The PDK used here is IHP SG13G2 with a modified .lib file: the timing, capacitance and power values were changed, while the .lef, .gds and wire RC files are unchanged. All results below are for the modified .lib, and differ from what the original PDK gives.

File: src/rtl/estagio_busca_if.sv
// Instruction-memory bus between the fetch stage and instruction memory.
//   mem_req   : fetch request, held until the word is returned
//   mem_addr  : fetch address, stable while mem_req=1
//   mem_ready : memory presents a valid mem_data this cycle
//   mem_data  : instruction word
// master = fetch stage, slave = instruction memory.
interface estagio_busca_if #(
    parameter int unsigned PC_WIDTH    = 8,
    parameter int unsigned INSTR_WIDTH = 8
);
    logic                   mem_req;
    logic [PC_WIDTH-1:0]    mem_addr;
    logic                   mem_ready;
    logic [INSTR_WIDTH-1:0] mem_data;

    modport master (
        output mem_req,
        output mem_addr,
        input  mem_ready,
        input  mem_data
    );

    modport slave (
        input  mem_req,
        input  mem_addr,
        output mem_ready,
        output mem_data
    );
endinterface

File: src/rtl/estagio_busca.sv
// Instruction-fetch stage of the 8-bit processor, upstream of the control unit.
// Holds the PC, fetches one instruction at a time over a req/ready bus, latches
// it and presents Opcode/Funct to the control unit. The PC only advances when
// the control unit's PCWrite is accepted while no hazard stall is active.
//   clock, reset      : rising-edge clock, asynchronous active-high reset
//   mem               : instruction-memory bus (master side)
//   stall             : hazard hold, blocks PC advance
//   pc_write          : PCWrite from the control unit
//   jump/jump_target  : absolute jump taken on the advancing edge
//   branch_taken/
//   branch_offset     : relative branch from pc+1 taken on the advancing edge
//   instr_valid/instr : latched instruction and its valid flag
//   opcode/funct      : instr[7:6] / instr[2:0]
//   pc, pc_plus1      : address of the latched instruction and its successor
//   fetch_count       : number of issued instructions, wraps at 8 bits
module estagio_busca #(
    parameter int unsigned         PC_WIDTH    = 8,
    parameter int unsigned         INSTR_WIDTH = 8,
    parameter logic [PC_WIDTH-1:0] RESET_PC    = '0
) (
    input  logic                   clock,
    input  logic                   reset,
    estagio_busca_if.master        mem,
    input  logic                   stall,
    input  logic                   pc_write,
    input  logic                   jump,
    input  logic [PC_WIDTH-1:0]    jump_target,
    input  logic                   branch_taken,
    input  logic [PC_WIDTH-1:0]    branch_offset,
    output logic                   instr_valid,
    output logic [INSTR_WIDTH-1:0] instr,
    output logic [1:0]             opcode,
    output logic [2:0]             funct,
    output logic [PC_WIDTH-1:0]    pc,
    output logic [PC_WIDTH-1:0]    pc_plus1,
    output logic [7:0]             fetch_count
);
    localparam logic [PC_WIDTH-1:0] PC_ONE = PC_WIDTH'(1);

    typedef enum logic [1:0] {
        FETCH,
        WAIT_MEM,
        ISSUE
    } state_t;

    state_t                 state, state_next;
    logic                   req_next;
    logic [PC_WIDTH-1:0]    addr_next;
    logic [INSTR_WIDTH-1:0] instr_next;
    logic                   valid_next;
    logic [PC_WIDTH-1:0]    pc_next;
    logic [PC_WIDTH-1:0]    target;
    logic [7:0]             count_next;

    assign pc_plus1 = pc + PC_ONE;
    assign opcode   = instr[7:6];
    assign funct    = instr[2:0];

    // Jump has priority over branch; sums wrap modulo 2^PC_WIDTH.
    assign target = jump         ? jump_target
                  : branch_taken ? pc_plus1 + branch_offset
                  :                pc_plus1;

    always_ff @(posedge clock or posedge reset) begin
        if (reset) begin
            state        <= FETCH;
            pc           <= RESET_PC;
            mem.mem_req  <= 1'b0;
            mem.mem_addr <= '0;
            instr        <= '0;
            instr_valid  <= 1'b0;
            fetch_count  <= '0;
        end else begin
            state        <= state_next;
            pc           <= pc_next;
            mem.mem_req  <= req_next;
            mem.mem_addr <= addr_next;
            instr        <= instr_next;
            instr_valid  <= valid_next;
            fetch_count  <= count_next;
        end
    end

    always_comb begin
        state_next = state;
        req_next   = mem.mem_req;
        addr_next  = mem.mem_addr;
        instr_next = instr;
        valid_next = instr_valid;
        pc_next    = pc;
        count_next = fetch_count;
        case (state)
            FETCH: begin
                req_next   = 1'b1;
                addr_next  = pc;
                state_next = WAIT_MEM;
            end
            WAIT_MEM: begin
                // mem_ready is only meaningful here, where mem_req is high.
                if (mem.mem_ready) begin
                    instr_next = mem.mem_data;
                    valid_next = 1'b1;
                    req_next   = 1'b0;
                    state_next = ISSUE;
                end
            end
            ISSUE: begin
                if (pc_write && !stall) begin
                    pc_next    = target;
                    valid_next = 1'b0;
                    count_next = fetch_count + 8'd1;
                    state_next = FETCH;
                end
            end
            default: state_next = FETCH;
        endcase
    end
endmodule
File: src/flat_wrapper.sv
// flat-port wrapper written by rule: the top's interface ports become plain ports
module estagio_busca_flat 
#(
    parameter int unsigned         PC_WIDTH    = 8,
    parameter int unsigned         INSTR_WIDTH = 8,
    parameter logic [PC_WIDTH-1:0] RESET_PC    = '0
)
  (clock, reset, stall, pc_write, jump, jump_target, branch_taken, branch_offset, instr_valid, instr, opcode, funct, pc, pc_plus1, fetch_count, mem_mem_req, mem_mem_addr, mem_mem_ready, mem_mem_data);
  estagio_busca_if #(.PC_WIDTH(PC_WIDTH), .INSTR_WIDTH(INSTR_WIDTH)) mem_i ();
  input  logic clock;
  input  logic reset;
  input  logic stall;
  input  logic pc_write;
  input  logic jump;
  input  logic [PC_WIDTH-1:0] jump_target;
  input  logic branch_taken;
  input  logic [PC_WIDTH-1:0] branch_offset;
  output logic instr_valid;
  output logic [INSTR_WIDTH-1:0] instr;
  output logic [1:0] opcode;
  output logic [2:0] funct;
  output logic [PC_WIDTH-1:0] pc;
  output logic [PC_WIDTH-1:0] pc_plus1;
  output logic [7:0] fetch_count;
  output wire logic [$bits(mem_i.mem_req)-1:0] mem_mem_req;
  output wire logic [$bits(mem_i.mem_addr)-1:0] mem_mem_addr;
  input wire logic [$bits(mem_i.mem_ready)-1:0] mem_mem_ready;
  input wire logic [$bits(mem_i.mem_data)-1:0] mem_mem_data;
  assign mem_mem_req = mem_i.mem_req;
  assign mem_mem_addr = mem_i.mem_addr;
  assign mem_i.mem_ready = mem_mem_ready;
  assign mem_i.mem_data = mem_mem_data;
  estagio_busca #(.PC_WIDTH(PC_WIDTH), .INSTR_WIDTH(INSTR_WIDTH), .RESET_PC(RESET_PC)) u_core (.clock(clock), .reset(reset), .mem(mem_i), .stall(stall), .pc_write(pc_write), .jump(jump), .jump_target(jump_target), .branch_taken(branch_taken), .branch_offset(branch_offset), .instr_valid(instr_valid), .instr(instr), .opcode(opcode), .funct(funct), .pc(pc), .pc_plus1(pc_plus1), .fetch_count(fetch_count));
endmodule
File: config.mk
export PLATFORM = ihp-sg13g2
export DESIGN_NAME = estagio_busca_flat
export DESIGN_NICKNAME = d
export VERILOG_FILES = /design/src/rtl/estagio_busca_if.sv /design/src/rtl/estagio_busca.sv /design/src/flat_wrapper.sv
export SDC_FILE = /design/constraint.sdc
export NUM_CORES = 1
export LEC_CHECK = 0
export BUFFER_PORTS_ARGS = -buffer_cell sg13g2_buf_2
export CORE_MARGIN = 18
export CORE_UTILIZATION = 40
export DETAILED_ROUTE_END_ITERATION = 12
export LIB_FILES = /design/modified/sg13g2_stdcell_typ_1p20V_25C.lib
export PLACE_DENSITY = 0.74
export SLEW_MARGIN = 10
export SYNTH_ARGS = -nofsm -noshare
export SYNTH_HDL_FRONTEND = slang
export SYNTH_SLANG_ARGS = --single-unit
File: constraint.sdc
create_clock -name clock -period 1.42 [get_ports clock]
set_clock_uncertainty 0.1 [all_clocks]
set_input_delay 0.071 -clock clock [delete_from_list [all_inputs] [get_ports clock]]
set_output_delay 0.071 -clock clock [all_outputs]
set_load 0.05 [all_outputs]
File: ihp-sg13g2_excerpts/config.mk
# Excerpt of ihp-sg13g2/config.mk
# A value set with ?= is a default, which the design's own settings replace.
export DONT_USE_CELLS += \
sg13g2_lgcp_1 \
sg13g2_sighold \
sg13g2_slgcp_1 \
sg13g2_dfrbp_2
export CORE_MARGIN ?= 17.5
export PLACE_DENSITY ?= 0.65
export MIN_ROUTING_LAYER    ?= Metal2
export MAX_ROUTING_LAYER    ?= Metal5
File: ihp-sg13g2_excerpts/tech.lef
# Excerpt of ihp-sg13g2/lef/sg13g2_tech.lef
LAYER Metal2
  TYPE ROUTING ;
  DIRECTION VERTICAL ;
  PITCH 0.48 ;
  WIDTH 0.20 ;
END Metal2
LAYER Metal3
  TYPE ROUTING ;
  DIRECTION HORIZONTAL ;
  PITCH 0.42 ;
  WIDTH 0.20 ;
END Metal3
LAYER Metal4
  TYPE ROUTING ;
  DIRECTION VERTICAL ;
  PITCH 0.48 ;
  WIDTH 0.20 ;
END Metal4
LAYER Metal5
  TYPE ROUTING ;
  DIRECTION HORIZONTAL ;
  PITCH 0.42 ;
  WIDTH 0.20 ;
END Metal5
# Excerpt of ihp-sg13g2/lef/sg13g2_stdcell.lef
SITE CoreSite
  CLASS CORE ;
  SIZE 0.48 BY 3.78 ;
END CoreSite
File: ihp-sg13g2_excerpts/setRC.tcl
# Excerpt of ihp-sg13g2/setRC.tcl
# kohm/um and pF/um, for estimates until the routed wires are extracted.
set_layer_rc -layer Metal2 -resistance 2.53519E-03 -capacitance 1.69121E-04
set_layer_rc -layer Metal3 -resistance 1.54329E-03 -capacitance 1.82832E-04
set_layer_rc -layer Metal4 -resistance 6.31424E-04 -capacitance 1.66454E-04
set_layer_rc -layer Metal5 -resistance 6.84051E-04 -capacitance 8.57431E-05
set_wire_rc -signal -resistance 2.07259E-03 -capacitance 1.73072E-04
set_wire_rc -clock -resistance 2.48603E-03 -capacitance 1.44812E-04
File: ihp-sg13g2_excerpts/modified/cells.lib
/* modified .lib (not the original values) */
/* An excerpt, not the whole library; the values are the modified ones that the flow read. Cells:
   for some kinds of gate, the type with the most total area after synthesis. It also covers part of
   the worst setup path after synthesis. Some of that path's arcs have their delay table, with only
   the index points near the path's slews and loads. Of an arc's conditions, only those that set its
   delay on the path are kept. Further tables are examples, with their first few index points only.
   Other cells, attributes and tables are omitted. */
/* /design/modified/sg13g2_stdcell_typ_1p20V_25C.lib (modified) */
library (sg13g2_stdcell_typ_1p20V_25C) {
  delay_model : table_lookup;
  capacitive_load_unit (1,pf);
  leakage_power_unit : "1pW";
  time_unit : "1ns";
  voltage_unit : "1V";
  nom_voltage : 1.2;
  power_lut_template (POWER_7x7ds1) {
    variable_1 : input_transition_time;
    variable_2 : total_output_net_capacitance;
  }
  lu_table_template (TIMING_DELAY_7x7ds1) {
    variable_1 : input_net_transition;
    variable_2 : total_output_net_capacitance;
  }
  power_lut_template (passive_POWER_7x1ds1) {
    variable_1 : input_transition_time;
  }
  cell (sg13g2_a21oi_1) {
    area : 9.072;
    cell_leakage_power : 119.056;
    pin (Y) {
      direction : "output";
      function : "!((A1*A2)+B1)";
      timing () {
        related_pin : "A1";
        timing_sense : negative_unate;
        timing_type : combinational;
        cell_rise (TIMING_DELAY_7x7ds1) {
          index_1 ("0.0186, 0.0966");
          index_2 ("0.001, 0.0234");
          values ( \
            "0.045972, 0.175129", \
            "0.0711948, 0.206939" \
          );
        }
      }
    }
    pin (A1) {
      direction : "input";
      capacitance : 0.00274267;
    }
    pin (A2) {
      direction : "input";
      capacitance : 0.00277504;
    }
    pin (B1) {
      direction : "input";
      capacitance : 0.00261924;
    }
  }
  cell (sg13g2_and4_1) {
    area : 14.5152;
    cell_leakage_power : 217.23;
    pin (X) {
      direction : "output";
      function : "(A*B*C*D)";
      timing () {
        related_pin : "A";
        timing_sense : positive_unate;
        timing_type : combinational;
        cell_rise (TIMING_DELAY_7x7ds1) {
          index_1 ("0.0186, 0.0966, 0.174");
          index_2 ("0.001, 0.0234");
          values ( \
            "0.114921, 0.198617", \
            "0.145299, 0.229687", \
            "0.170109, 0.255424" \
          );
        }
      }
    }
    pin (A) {
      direction : "input";
      capacitance : 0.00222758;
    }
    pin (B) {
      direction : "input";
      capacitance : 0.00234604;
    }
    pin (C) {
      direction : "input";
      capacitance : 0.00234172;
    }
    pin (D) {
      direction : "input";
      capacitance : 0.0023492;
    }
  }
  cell (sg13g2_buf_1) {
    area : 7.2576;
    cell_leakage_power : 113.627;
    pin (X) {
      direction : "output";
      function : "A";
    }
    pin (A) {
      direction : "input";
      capacitance : 0.00160701;
    }
  }
  cell (sg13g2_buf_2) {
    area : 9.072;
    pin (X) {
      direction : "output";
      function : "A";
      timing () {
        related_pin : "A";
        timing_sense : positive_unate;
        timing_type : combinational;
        cell_rise (TIMING_DELAY_7x7ds1) {
          index_1 ("0.174, 0.3294");
          index_2 ("0.001, 0.0468");
          values ( \
            "0.0859451, 0.139013", \
            "0.111538, 0.167693" \
          );
        }
      }
    }
    pin (A) {
      direction : "input";
      capacitance : 0.00185967;
    }
  }
  cell (sg13g2_dfrbpq_1) {
    area : 48.9888;
    cell_leakage_power : 500.306;
    pin (Q) {
      direction : "output";
      function : "IQ";
      timing () {
        related_pin : "CLK";
        timing_sense : non_unate;
        timing_type : rising_edge;
        cell_rise (TIMING_DELAY_7x7ds1) {
          index_1 ("0.0186, 0.0966, 0.174");
          index_2 ("0.0234, 0.039, 0.0648, 0.108");
          values ( \
            "0.201616, 0.241034, 0.306435, 0.415218", \
            "0.236329, 0.275852, 0.340928, 0.449783", \
            "0.259578, 0.299091, 0.364157, 0.472978" \
          );
        }
      }
    }
    pin (CLK) {
      direction : "input";
      capacitance : 0.00196647;
      internal_power () {
        rise_power (passive_POWER_7x1ds1) {
          index_1 ("0.0186, 0.0966, 0.174");
          values ( \
            "0.00640714, 0.00618309, 0.0061984" \
          );
        }
      }
    }
    pin (D) {
      direction : "input";
      capacitance : 0.00100793;
    }
    pin (RESET_B) {
      direction : "input";
      capacitance : 0.00361153;
    }
    ff (IQ,IQN) {
      clear : "RESET_B'";
      clocked_on : "CLK";
      next_state : "D";
    }
  }
  cell (sg13g2_inv_1) {
    area : 5.4432;
    cell_leakage_power : 51.0326;
    pin (Y) {
      direction : "output";
      function : "!(A)";
      timing () {
        related_pin : "A";
        timing_sense : negative_unate;
        timing_type : combinational;
        cell_rise (TIMING_DELAY_7x7ds1) {
          index_1 ("0.0186, 0.0966");
          index_2 ("0.001, 0.0234");
          values ( \
            "0.0271454, 0.112064", \
            "0.0525801, 0.16814" \
          );
        }
      }
    }
    pin (A) {
      direction : "input";
      capacitance : 0.00283878;
    }
  }
  cell (sg13g2_mux2_1) {
    area : 18.144;
    cell_leakage_power : 322.704;
    pin (X) {
      direction : "output";
      function : "(!S*A0)+(S*A1)";
      timing () {
        related_pin : "A0";
        timing_sense : positive_unate;
        timing_type : combinational;
        cell_rise (TIMING_DELAY_7x7ds1) {
          index_1 ("0.0186, 0.0966, 0.174");
          index_2 ("0.001, 0.0234, 0.039");
          values ( \
            "0.0987584, 0.187037, 0.242526", \
            "0.143152, 0.231846, 0.287456", \
            "0.173361, 0.263172, 0.31896" \
          );
        }
      }
      internal_power () {
        related_pin : "S";
        rise_power (POWER_7x7ds1) {
          index_1 ("0.0186, 0.0966");
          index_2 ("0.001, 0.0234, 0.039");
          values ( \
            "0.00671681, 0.00699845, 0.0070188", \
            "0.00664922, 0.00691658, 0.0069598" \
          );
        }
      }
    }
    pin (A0) {
      direction : "input";
      capacitance : 0.00250249;
    }
    pin (A1) {
      direction : "input";
      capacitance : 0.00259615;
    }
    pin (S) {
      direction : "input";
      capacitance : 0.00454528;
    }
  }
  cell (sg13g2_nand2_1) {
    area : 7.2576;
    cell_leakage_power : 142.18;
    pin (Y) {
      direction : "output";
      function : "!(A*B)";
    }
    pin (A) {
      direction : "input";
      capacitance : 0.00187585;
    }
    pin (B) {
      direction : "input";
      capacitance : 0.00193578;
    }
  }
  cell (sg13g2_nand4_1) {
    area : 10.8864;
    pin (Y) {
      direction : "output";
      function : "!(A*B*C*D)";
      timing () {
        related_pin : "B";
        timing_sense : negative_unate;
        timing_type : combinational;
        cell_rise (TIMING_DELAY_7x7ds1) {
          index_1 ("0.0186, 0.0966, 0.174");
          index_2 ("0.001, 0.0234");
          values ( \
            "0.025932, 0.0785651", \
            "0.0497062, 0.114683", \
            "0.0629332, 0.143985" \
          );
        }
      }
    }
    pin (A) {
      direction : "input";
      capacitance : 0.00186617;
    }
    pin (B) {
      direction : "input";
      capacitance : 0.00195672;
    }
    pin (C) {
      direction : "input";
      capacitance : 0.0019689;
    }
    pin (D) {
      direction : "input";
      capacitance : 0.00194957;
    }
  }
  cell (sg13g2_nor2_1) {
    area : 7.2576;
    cell_leakage_power : 135.165;
    pin (Y) {
      direction : "output";
      function : "!(A+B)";
      timing () {
        related_pin : "B";
        timing_sense : negative_unate;
        timing_type : combinational;
        cell_rise (TIMING_DELAY_7x7ds1) {
          index_1 ("0.0186, 0.0966");
          index_2 ("0.001, 0.0234");
          values ( \
            "0.0297727, 0.141023", \
            "0.0489874, 0.170678" \
          );
        }
      }
    }
    pin (A) {
      direction : "input";
      capacitance : 0.00270621;
    }
    pin (B) {
      direction : "input";
      capacitance : 0.00259796;
    }
  }
  cell (sg13g2_o21ai_1) {
    area : 9.072;
    cell_leakage_power : 217.821;
    pin (Y) {
      direction : "output";
      function : "!((A1+A2)*B1)";
      timing () {
        related_pin : "A1";
        timing_sense : negative_unate;
        timing_type : combinational;
        cell_rise (TIMING_DELAY_7x7ds1) {
          index_1 ("0.0186, 0.0966, 0.174");
          index_2 ("0.001, 0.0234, 0.039");
          values ( \
            "0.0728572, 0.243753, 0.360773", \
            "0.10393, 0.279075, 0.396402", \
            "0.124134, 0.309304, 0.427061" \
          );
        }
      }
      internal_power () {
        related_pin : "B1";
        rise_power (POWER_7x7ds1) {
          index_1 ("0.0186, 0.0966");
          index_2 ("0.001, 0.0234");
          values ( \
            "0.00100116, 0.00130476", \
            "0.000910496, 0.00116523" \
          );
        }
      }
    }
    pin (A1) {
      direction : "input";
      capacitance : 0.00262981;
    }
    pin (A2) {
      direction : "input";
      capacitance : 0.00260567;
    }
    pin (B1) {
      direction : "input";
      capacitance : 0.00250351;
    }
  }
  cell (sg13g2_or2_1) {
    area : 9.072;
    cell_leakage_power : 140.172;
    pin (X) {
      direction : "output";
      function : "(A+B)";
    }
    pin (A) {
      direction : "input";
      capacitance : 0.00190094;
    }
    pin (B) {
      direction : "input";
      capacitance : 0.00176878;
    }
  }
  cell (sg13g2_or3_1) {
    area : 12.7008;
    pin (X) {
      direction : "output";
      function : "(A+B+C)";
      timing () {
        related_pin : "C";
        timing_sense : positive_unate;
        timing_type : combinational;
        cell_fall (TIMING_DELAY_7x7ds1) {
          index_1 ("0.0186, 0.0966");
          index_2 ("0.001, 0.0234");
          values ( \
            "0.105882, 0.176118", \
            "0.132827, 0.203675" \
          );
        }
      }
    }
    pin (A) {
      direction : "input";
      capacitance : 0.00199756;
    }
    pin (B) {
      direction : "input";
      capacitance : 0.00194628;
    }
    pin (C) {
      direction : "input";
      capacitance : 0.00185037;
    }
  }
  cell (sg13g2_xnor2_1) {
    area : 14.5152;
    cell_leakage_power : 282.412;
    pin (Y) {
      direction : "output";
      function : "!(A^B)";
    }
    pin (A) {
      direction : "input";
      capacitance : 0.00545314;
    }
    pin (B) {
      direction : "input";
      capacitance : 0.00493566;
    }
  }
  cell (sg13g2_xor2_1) {
    area : 14.5152;
    pin (X) {
      direction : "output";
      function : "(A^B)";
      timing () {
        related_pin : "B";
        timing_sense : positive_unate;
        timing_type : combinational;
        when : "!A";
        cell_rise (TIMING_DELAY_7x7ds1) {
          index_1 ("0.0186, 0.0966, 0.174");
          index_2 ("0.039, 0.0648, 0.108");
          values ( \
            "0.262995, 0.396316, 0.620096", \
            "0.293813, 0.427471, 0.651218", \
            "0.313034, 0.446682, 0.670727" \
          );
        }
      }
    }
    pin (A) {
      direction : "input";
      capacitance : 0.00557291;
    }
    pin (B) {
      direction : "input";
      capacitance : 0.00498154;
    }
  }
}
# results with the modified .lib
== Word level (Yosys, flattened, before mapping) ==
Index checks and enable logic that the tools add are counted.

* Bits in registers: 36
* Input bits: 31
* Output and inout bits: 47
* Word-level logic and storage cells: 34

* Add/sub/neg operators: 3
* Equal/unequal tests: 4
* Multiplexer cells: 10
* Reduce and logical (&&, ||, !) cells: 10

{| class="wikitable"
|+ Operators with widths
! cell !! count
|-
| $add A8 B1 Y8 const B || 2
|-
| $mux W8 || 2
|-
| $add A8 B8 Y8 || 1
|-
| $reduce_and A2 Y1 || 4
|-
| $pmux W2 S3 || 1
|-
| $mux W2 || 2
|-
| $pmux W1 S2 || 2
|-
| $reduce_bool A2 Y1 || 2
|-
| $mux W1 || 3
|-
| $reduce_and A3 Y1 || 1
|-
| $eq A2 B1 Y1 const B || 1
|-
| $eq A2 B2 Y1 const B || 1
|-
| $logic_not A2 Y1 || 1
|-
| $ne A2 B1 Y1 const B || 1
|-
| $ne A2 B2 Y1 const B || 1
|-
| $logic_and A1 B1 Y1 || 1
|-
| $logic_not A1 Y1 || 1
|}

== Logic depth before layout (Yosys ltp) ==
* Word-level depth: 4
* Mapped depth: 10
* Mapped depth without buffers: 8

== Least setup slack after synthesis ==
OpenSTA, ideal clock, no wires.

* Path type: reg-to-reg
* From: register u_core.pc[0]
* To: register u_core.pc[6]
* Setup time: 107 ps
* Arrival: 1373 ps
* Data required time: 1213 ps
* Setup slack: -161 ps
* Stages on the path, launching flop included: 9
* Path buffers: 1
* Period minus slack after synthesis: 1581 ps
* Path through: dfrbpq_1 -> buf_2 -> and4_1 -> nand2_1 -> nor2_1 -> xor2_1 -> nand2_1 -> or3_1 -> nand4_1

* Cells in the longest elaborated chain, start to end: 4

{| class="wikitable"
|+ Ends and longest elaborated chain
! what !! RTL line !! text
|-
| from (decl) || estagio_busca.sv:34 || <nowiki>output logic [PC_WIDTH-1:0] pc,</nowiki>
|-
| from (signal assigned) || estagio_busca.sv:75 || <nowiki>pc <= pc_next;</nowiki>
|-
| $add A8 B1 Y8 (*) || estagio_busca.sv:55 || <nowiki>assign pc_plus1 = pc + PC_ONE;</nowiki>
|-
| via pc_plus1[6] || flat_wrapper.sv:23 || <nowiki>output logic [PC_WIDTH-1:0] pc_plus1;</nowiki>
|-
| $add A8 B8 Y8 || estagio_busca.sv:61 || <nowiki>: branch_taken ? pc_plus1 + branch_offset</nowiki>
|-
| $mux W8 (*) || estagio_busca.sv:61 ||
|-
| $mux W8 (*) || estagio_busca.sv:60 || <nowiki>assign target = jump ? jump_target</nowiki>
|}

Mark *: on every way through the listed nets, which the timed path passes. The rest lies on a longest branch.
A chain may end at the register's enable or synchronous reset.

== Worst setup path in the final report ==
* From: register u_core.pc[2]
* To: register u_core.pc[7]

* Cells in the longest elaborated chain, start to end: 4

{| class="wikitable"
|+ Ends and longest elaborated chain
! what !! RTL line
|-
| $add A8 B1 Y8 (*) || estagio_busca.sv:55
|-
| $add A8 B8 Y8 || estagio_busca.sv:61
|-
| $mux W8 (*) || estagio_busca.sv:61
|-
| $mux W8 (*) || estagio_busca.sv:60
|}

Mark *: on every way between the ends. The rest lies on a longest branch, timed or not.

== Cells and area after synthesis, for the excerpt's cell types ==
{| class="wikitable"
|+ Cells by type
! cell !! count !! total area (sq um)
|-
| dfrbpq_1 || 36 || 1763.6
|-
| mux2_1 || 17 || 308.4
|-
| o21ai_1 || 21 || 190.5
|-
| xnor2_1 || 11 || 159.7
|-
| nand2_1 || 21 || 152.4
|-
| nor2_1 || 20 || 145.2
|-
| a21oi_1 || 15 || 136.1
|-
| buf_1 || 15 || 108.9
|-
| inv_1 || 16 || 87.1
|-
| xor2_1 || 6 || 87.1
|-
| or2_1 || 6 || 54.4
|-
| and4_1 || 3 || 43.5
|-
| nand4_1 || 4 || 43.5
|-
| buf_2 || 3 || 27.2
|-
| or3_1 || 2 || 25.4
|-
| types not in the excerpt (16) || 51 || 574.8
|-
| total || 247 || 3907.9
|}

== Worst setup path after synthesis, arc by arc ==
OpenSTA, ideal clock, no wires.

* Path type: reg-to-reg
* Clock arrival at the launching flip-flop: 0.0000 ns

{| class="wikitable"
|+ Arcs
! cell !! pins !! edges !! input slew (ns) !! load (pF) !! cell delay (ns)
|-
| dfrbpq_1 || CLK -> Q || rise -> rise || 0.0000 || 0.0644 || 0.2973
|-
| buf_2 || A -> X || rise -> rise || 0.2435 || 0.0297 || 0.1315
|-
| and4_1 || A -> X || rise -> rise || 0.0558 || 0.0099 || 0.1626
|-
| nand2_1 || B -> Y || rise -> fall || 0.0678 || 0.0102 || 0.0762
|-
| nor2_1 || B -> Y || fall -> rise || 0.0895 || 0.0096 || 0.0938
|-
| xor2_1 || B -> X || rise -> rise || 0.0898 || 0.0547 || 0.3722
|-
| nand2_1 || B -> Y || rise -> fall || 0.4250 || 0.0018 || 0.0878
|-
| or3_1 || C -> X || fall -> fall || 0.0590 || 0.0019 || 0.1226
|-
| nand4_1 || B -> Y || fall -> rise || 0.0294 || 0.0010 || 0.0292
|}

* Arrival: 1.3734 ns
* Data required time: 1.2126 ns
* Setup slack: -0.1607 ns

# results with the modified .lib
==> metrics.yaml <==
status:
  status: "finished with violations"
  violations: "setup timing"
worst_setup_path:
  rr_worst_depth: 11
  arrival_ns: 1.39
  crit_start: "u_core.pc[2]"
  critPathCaptureType: "flip-flop"
  r2r-start: "u_core.pc[2]"
  crit_fanout: 5
  crit_type: "flip-flop to flip-flop"
  r2r_end: "u_core.pc[7]"
  startpoint_type: "flip-flop"
  cp.required_ns: 1.36
  rrSetupSlack_ns: -0.03
power:
  power.leakage_nw: 276
  power_frac_comb_pct: 57.2
  clkPwrFrac_pct: 10.3
  p_switching_mw: 1.94
  finalPower_mw: 3.94
  internal_power_mw: 2.00
  seqPwrFrac_pct: 32.4
  swShare_pct: 49.2
  ir_worst_vdd_mv: 5.38
  powerDensity_mw_per_mm2: 781
timing:
  timing.final.ws_setup_ns: -0.0314
  fin_setup_tns_ns: -0.0446
  fmax_mhz: 689
  slew_headroom_pct: 91.8
  whs_ns: 0.0115
  setup_viol: 3
  drv_fanout: 0
  rsz0062_at_grt: "yes"
  period_minus_slack_ns: 1.45
  drv_slew: 0
  tightest_slew_ns: 0.205
  hold_viol: 0
  period_share_pct: 102
floorplan:
  tap_cells: 0
  start_util_pct: 42.0
  io_pins: 78
  rows: 25
  fp.dieH_um: 135
  die-area_sq_mm: 0.0182
  fp.dieW_um: 135
  coreArea_sq_mm: 0.00930
grt:
  grt_max_degree: 9
  grt_pass1_vias: 2107
  globalRouteTotalUtil_pct: 6.81
  antenna_found_initial: 0
  grt_pass1_wl_um: 13700
  grt-ovfl-total: 0
finish:
  syn2layout_area_growth_pct: 29.0
  antenna_cells: 0
  final_util_pct: 54.2
  fin_cells: 362
  drive_gt1_share_pct: 30.7
  fin_nets: 388
  n_fill_cell: 538
  stdcell_area_sq_mm: 0.00504
detailed_routing:
  route.detailed.drc: 0
  num_vias: 2111
  drt_wl_total_um: 8970
  wl_per_cell_um: 24.8
  final_antenna_net_count: 0
  firstDrtPassIters: 4
  vias_per_cell: 5.83
  first_iter_violations: 151
clock_tree:
  h-tree-depth: 3
  cts_tree: "done"
  cts_max_path_buffers: 2
  clock_sinks: 36
  cts_root_buf: "buf_4"
  cts_made_buffers: 9
  clk_latency_ns: 0.14
  cts.clk_slew.worst_paths_ns: 0.03
synthesis:
  yosys_warnings: 1
  syn_inst: 247
  syn-cell-area_sq_mm: 0.00391
  synth_fp_nets: 278
  ys_ff_latch: 36
  yosys.area.top_type_share_pct: 45.1
  ys_seq_area_share_pct: 45.1
  synth_area_leaders: "dfrbpq_1, mux2_1, o21ai_1"
  yosysTopAreaCell: "dfrbpq_1"
  syn_area_per_cell_sq_um: 15.8
  synth.distinct_cells: 31
hold_path:
  min_path_cells: 3
  hold_start: "stall"
  min_to: "u_core.state[1]"
  hold_class: "input port to flip-flop"
placement:
  place_ws_ns: -0.0647
  place_inst: 335
  dpl-instance-area_sq_mm: 0.00468
  portBuffers: 77
  globalplace.congestion: 0.517
  post-dp-hpwl_um: 7150
job:
  maxCapViolations: 0
[power by group through the flow]
stage / clock, mW / combinational [mW] / sequential, mW
after floorplan: 0 / 1.06 / 1.85
after global placement: 0 / 2.12 / 1.28
after detailed placement: 0 / 2.15 / 1.29
after CTS: 0.417 / 2.21 / 1.28
final: 0.406 / 2.25 / 1.28
after global routing: 0.454 / 2.43 / 1.32
[critical path, cell delays in order, from the launching register on]
cell and delay, ns:
dfrbpq_2 0.17, buf_1 0.09, nor4_2 0.05, buf_1 0.06
nor3_1 0.15, a22oi_1 0.14, buf_1 0.07, nor4_2 0.12
or4_1 0.11, and4_1 0.17, o21ai_1 0.08, nand3b_1 0.04
[worst max-delay path by stage]
stage | endpoint | slack (ns) | cells past startpoint
after detailed placement | u_core.pc[7] | -0.06 | 9
final | u_core.pc[7] | -0.03 | 11
after CTS | u_core.pc[7] | 0.0007 | 10
after floorplan | u_core.pc[7] | -0.03 | 9
after global routing | u_core.pc[6] | -0.12 | 11
after global placement | u_core.pc[6] | -0.002 | 9
[synthesized netlist by cell type (all sizes together)]
cell / n
dfrbpq: 36
nand2: 21
o21ai: 21
buf: 20
nor2: 20
mux2: 17
inv: 16
a21oi: 15
nor3: 14
xnor2: 11
a22oi: 9
or2: 6
xor2: 6
a21o: 4
nand3: 4
nand4: 4
a221oi: 3
and3: 3
and4: 3
nor4: 3
and2: 2
nand3b: 2
nor2b: 2
or3: 2
or4: 2
nand2b: 1
[per-layer routing]
| layer | GRT usage, % | wire length (um) | vias up | share of wire (%) |
|---|---|---|---|---|
| Metal1 | - | - | 1110 | - |
| Metal2 | 17.8 | 5010 | 967 | 56 |
| Metal3 | 10.1 | 3760 | 34 | 42 |
| Metal4 | 0.234 | 199 | 0 | 2.2 |
| Metal5 | 0 | 0 | - | 0 |
[kinds of logic after synthesis]
kind of cell,synth area share [%]
buffers and inverters,6.45
multiplexers,7.89
AND/OR/NAND/NOR,20.9
AO/OA/AOI/OAI,13.3
XOR/XNOR,6.31
flip-flops,45.1
[cells in the final DEF (no fill, tap or decap), types with 4 or more instances in the layout]
master    count
a21o_1        4
a21oi_1      13
a22oi_1       9
buf_1        38
buf_2        85
buf_4         9
dfrbpq_1     32
dfrbpq_2      4
inv_1        16
mux2_1       17
nand2_1      20
nand3_1       4
nand4_1       4
nor2_1       18
nor3_1       12
o21ai_1      21
or2_1         6
xnor2_1      11
xor2_1        6
[registers in the layout (all words and copies together), names as in the netlist]
signal               cells
u_core.fetch_count       8
u_core.mem.mem_req       1
u_core.mem.mem_addr      8
u_core.instr             8
u_core.state             2
u_core.pc                8
u_core.instr_valid       1
[area by class of cell]
cell class	instances	area, sq um	share of cell area, %
inverters	16	87.1	1.73
clock buffers	16	189	3.74
multi-input cells	175	1940	38.5
flip-flops and latches	36	1770	35.1
repair buffers	119	1050	20.9
[timing repair]
action                                 in CTS  in global routing
setup buffers                               8                  4
hold buffers                                1                  0
endpoints found under the hold margin       1                  0
resized for setup                           5                  7
pin swaps                                   9                 16
setup endpoints to repair                   4                  4
Note: power is estimated with default switching activity, not from simulation.
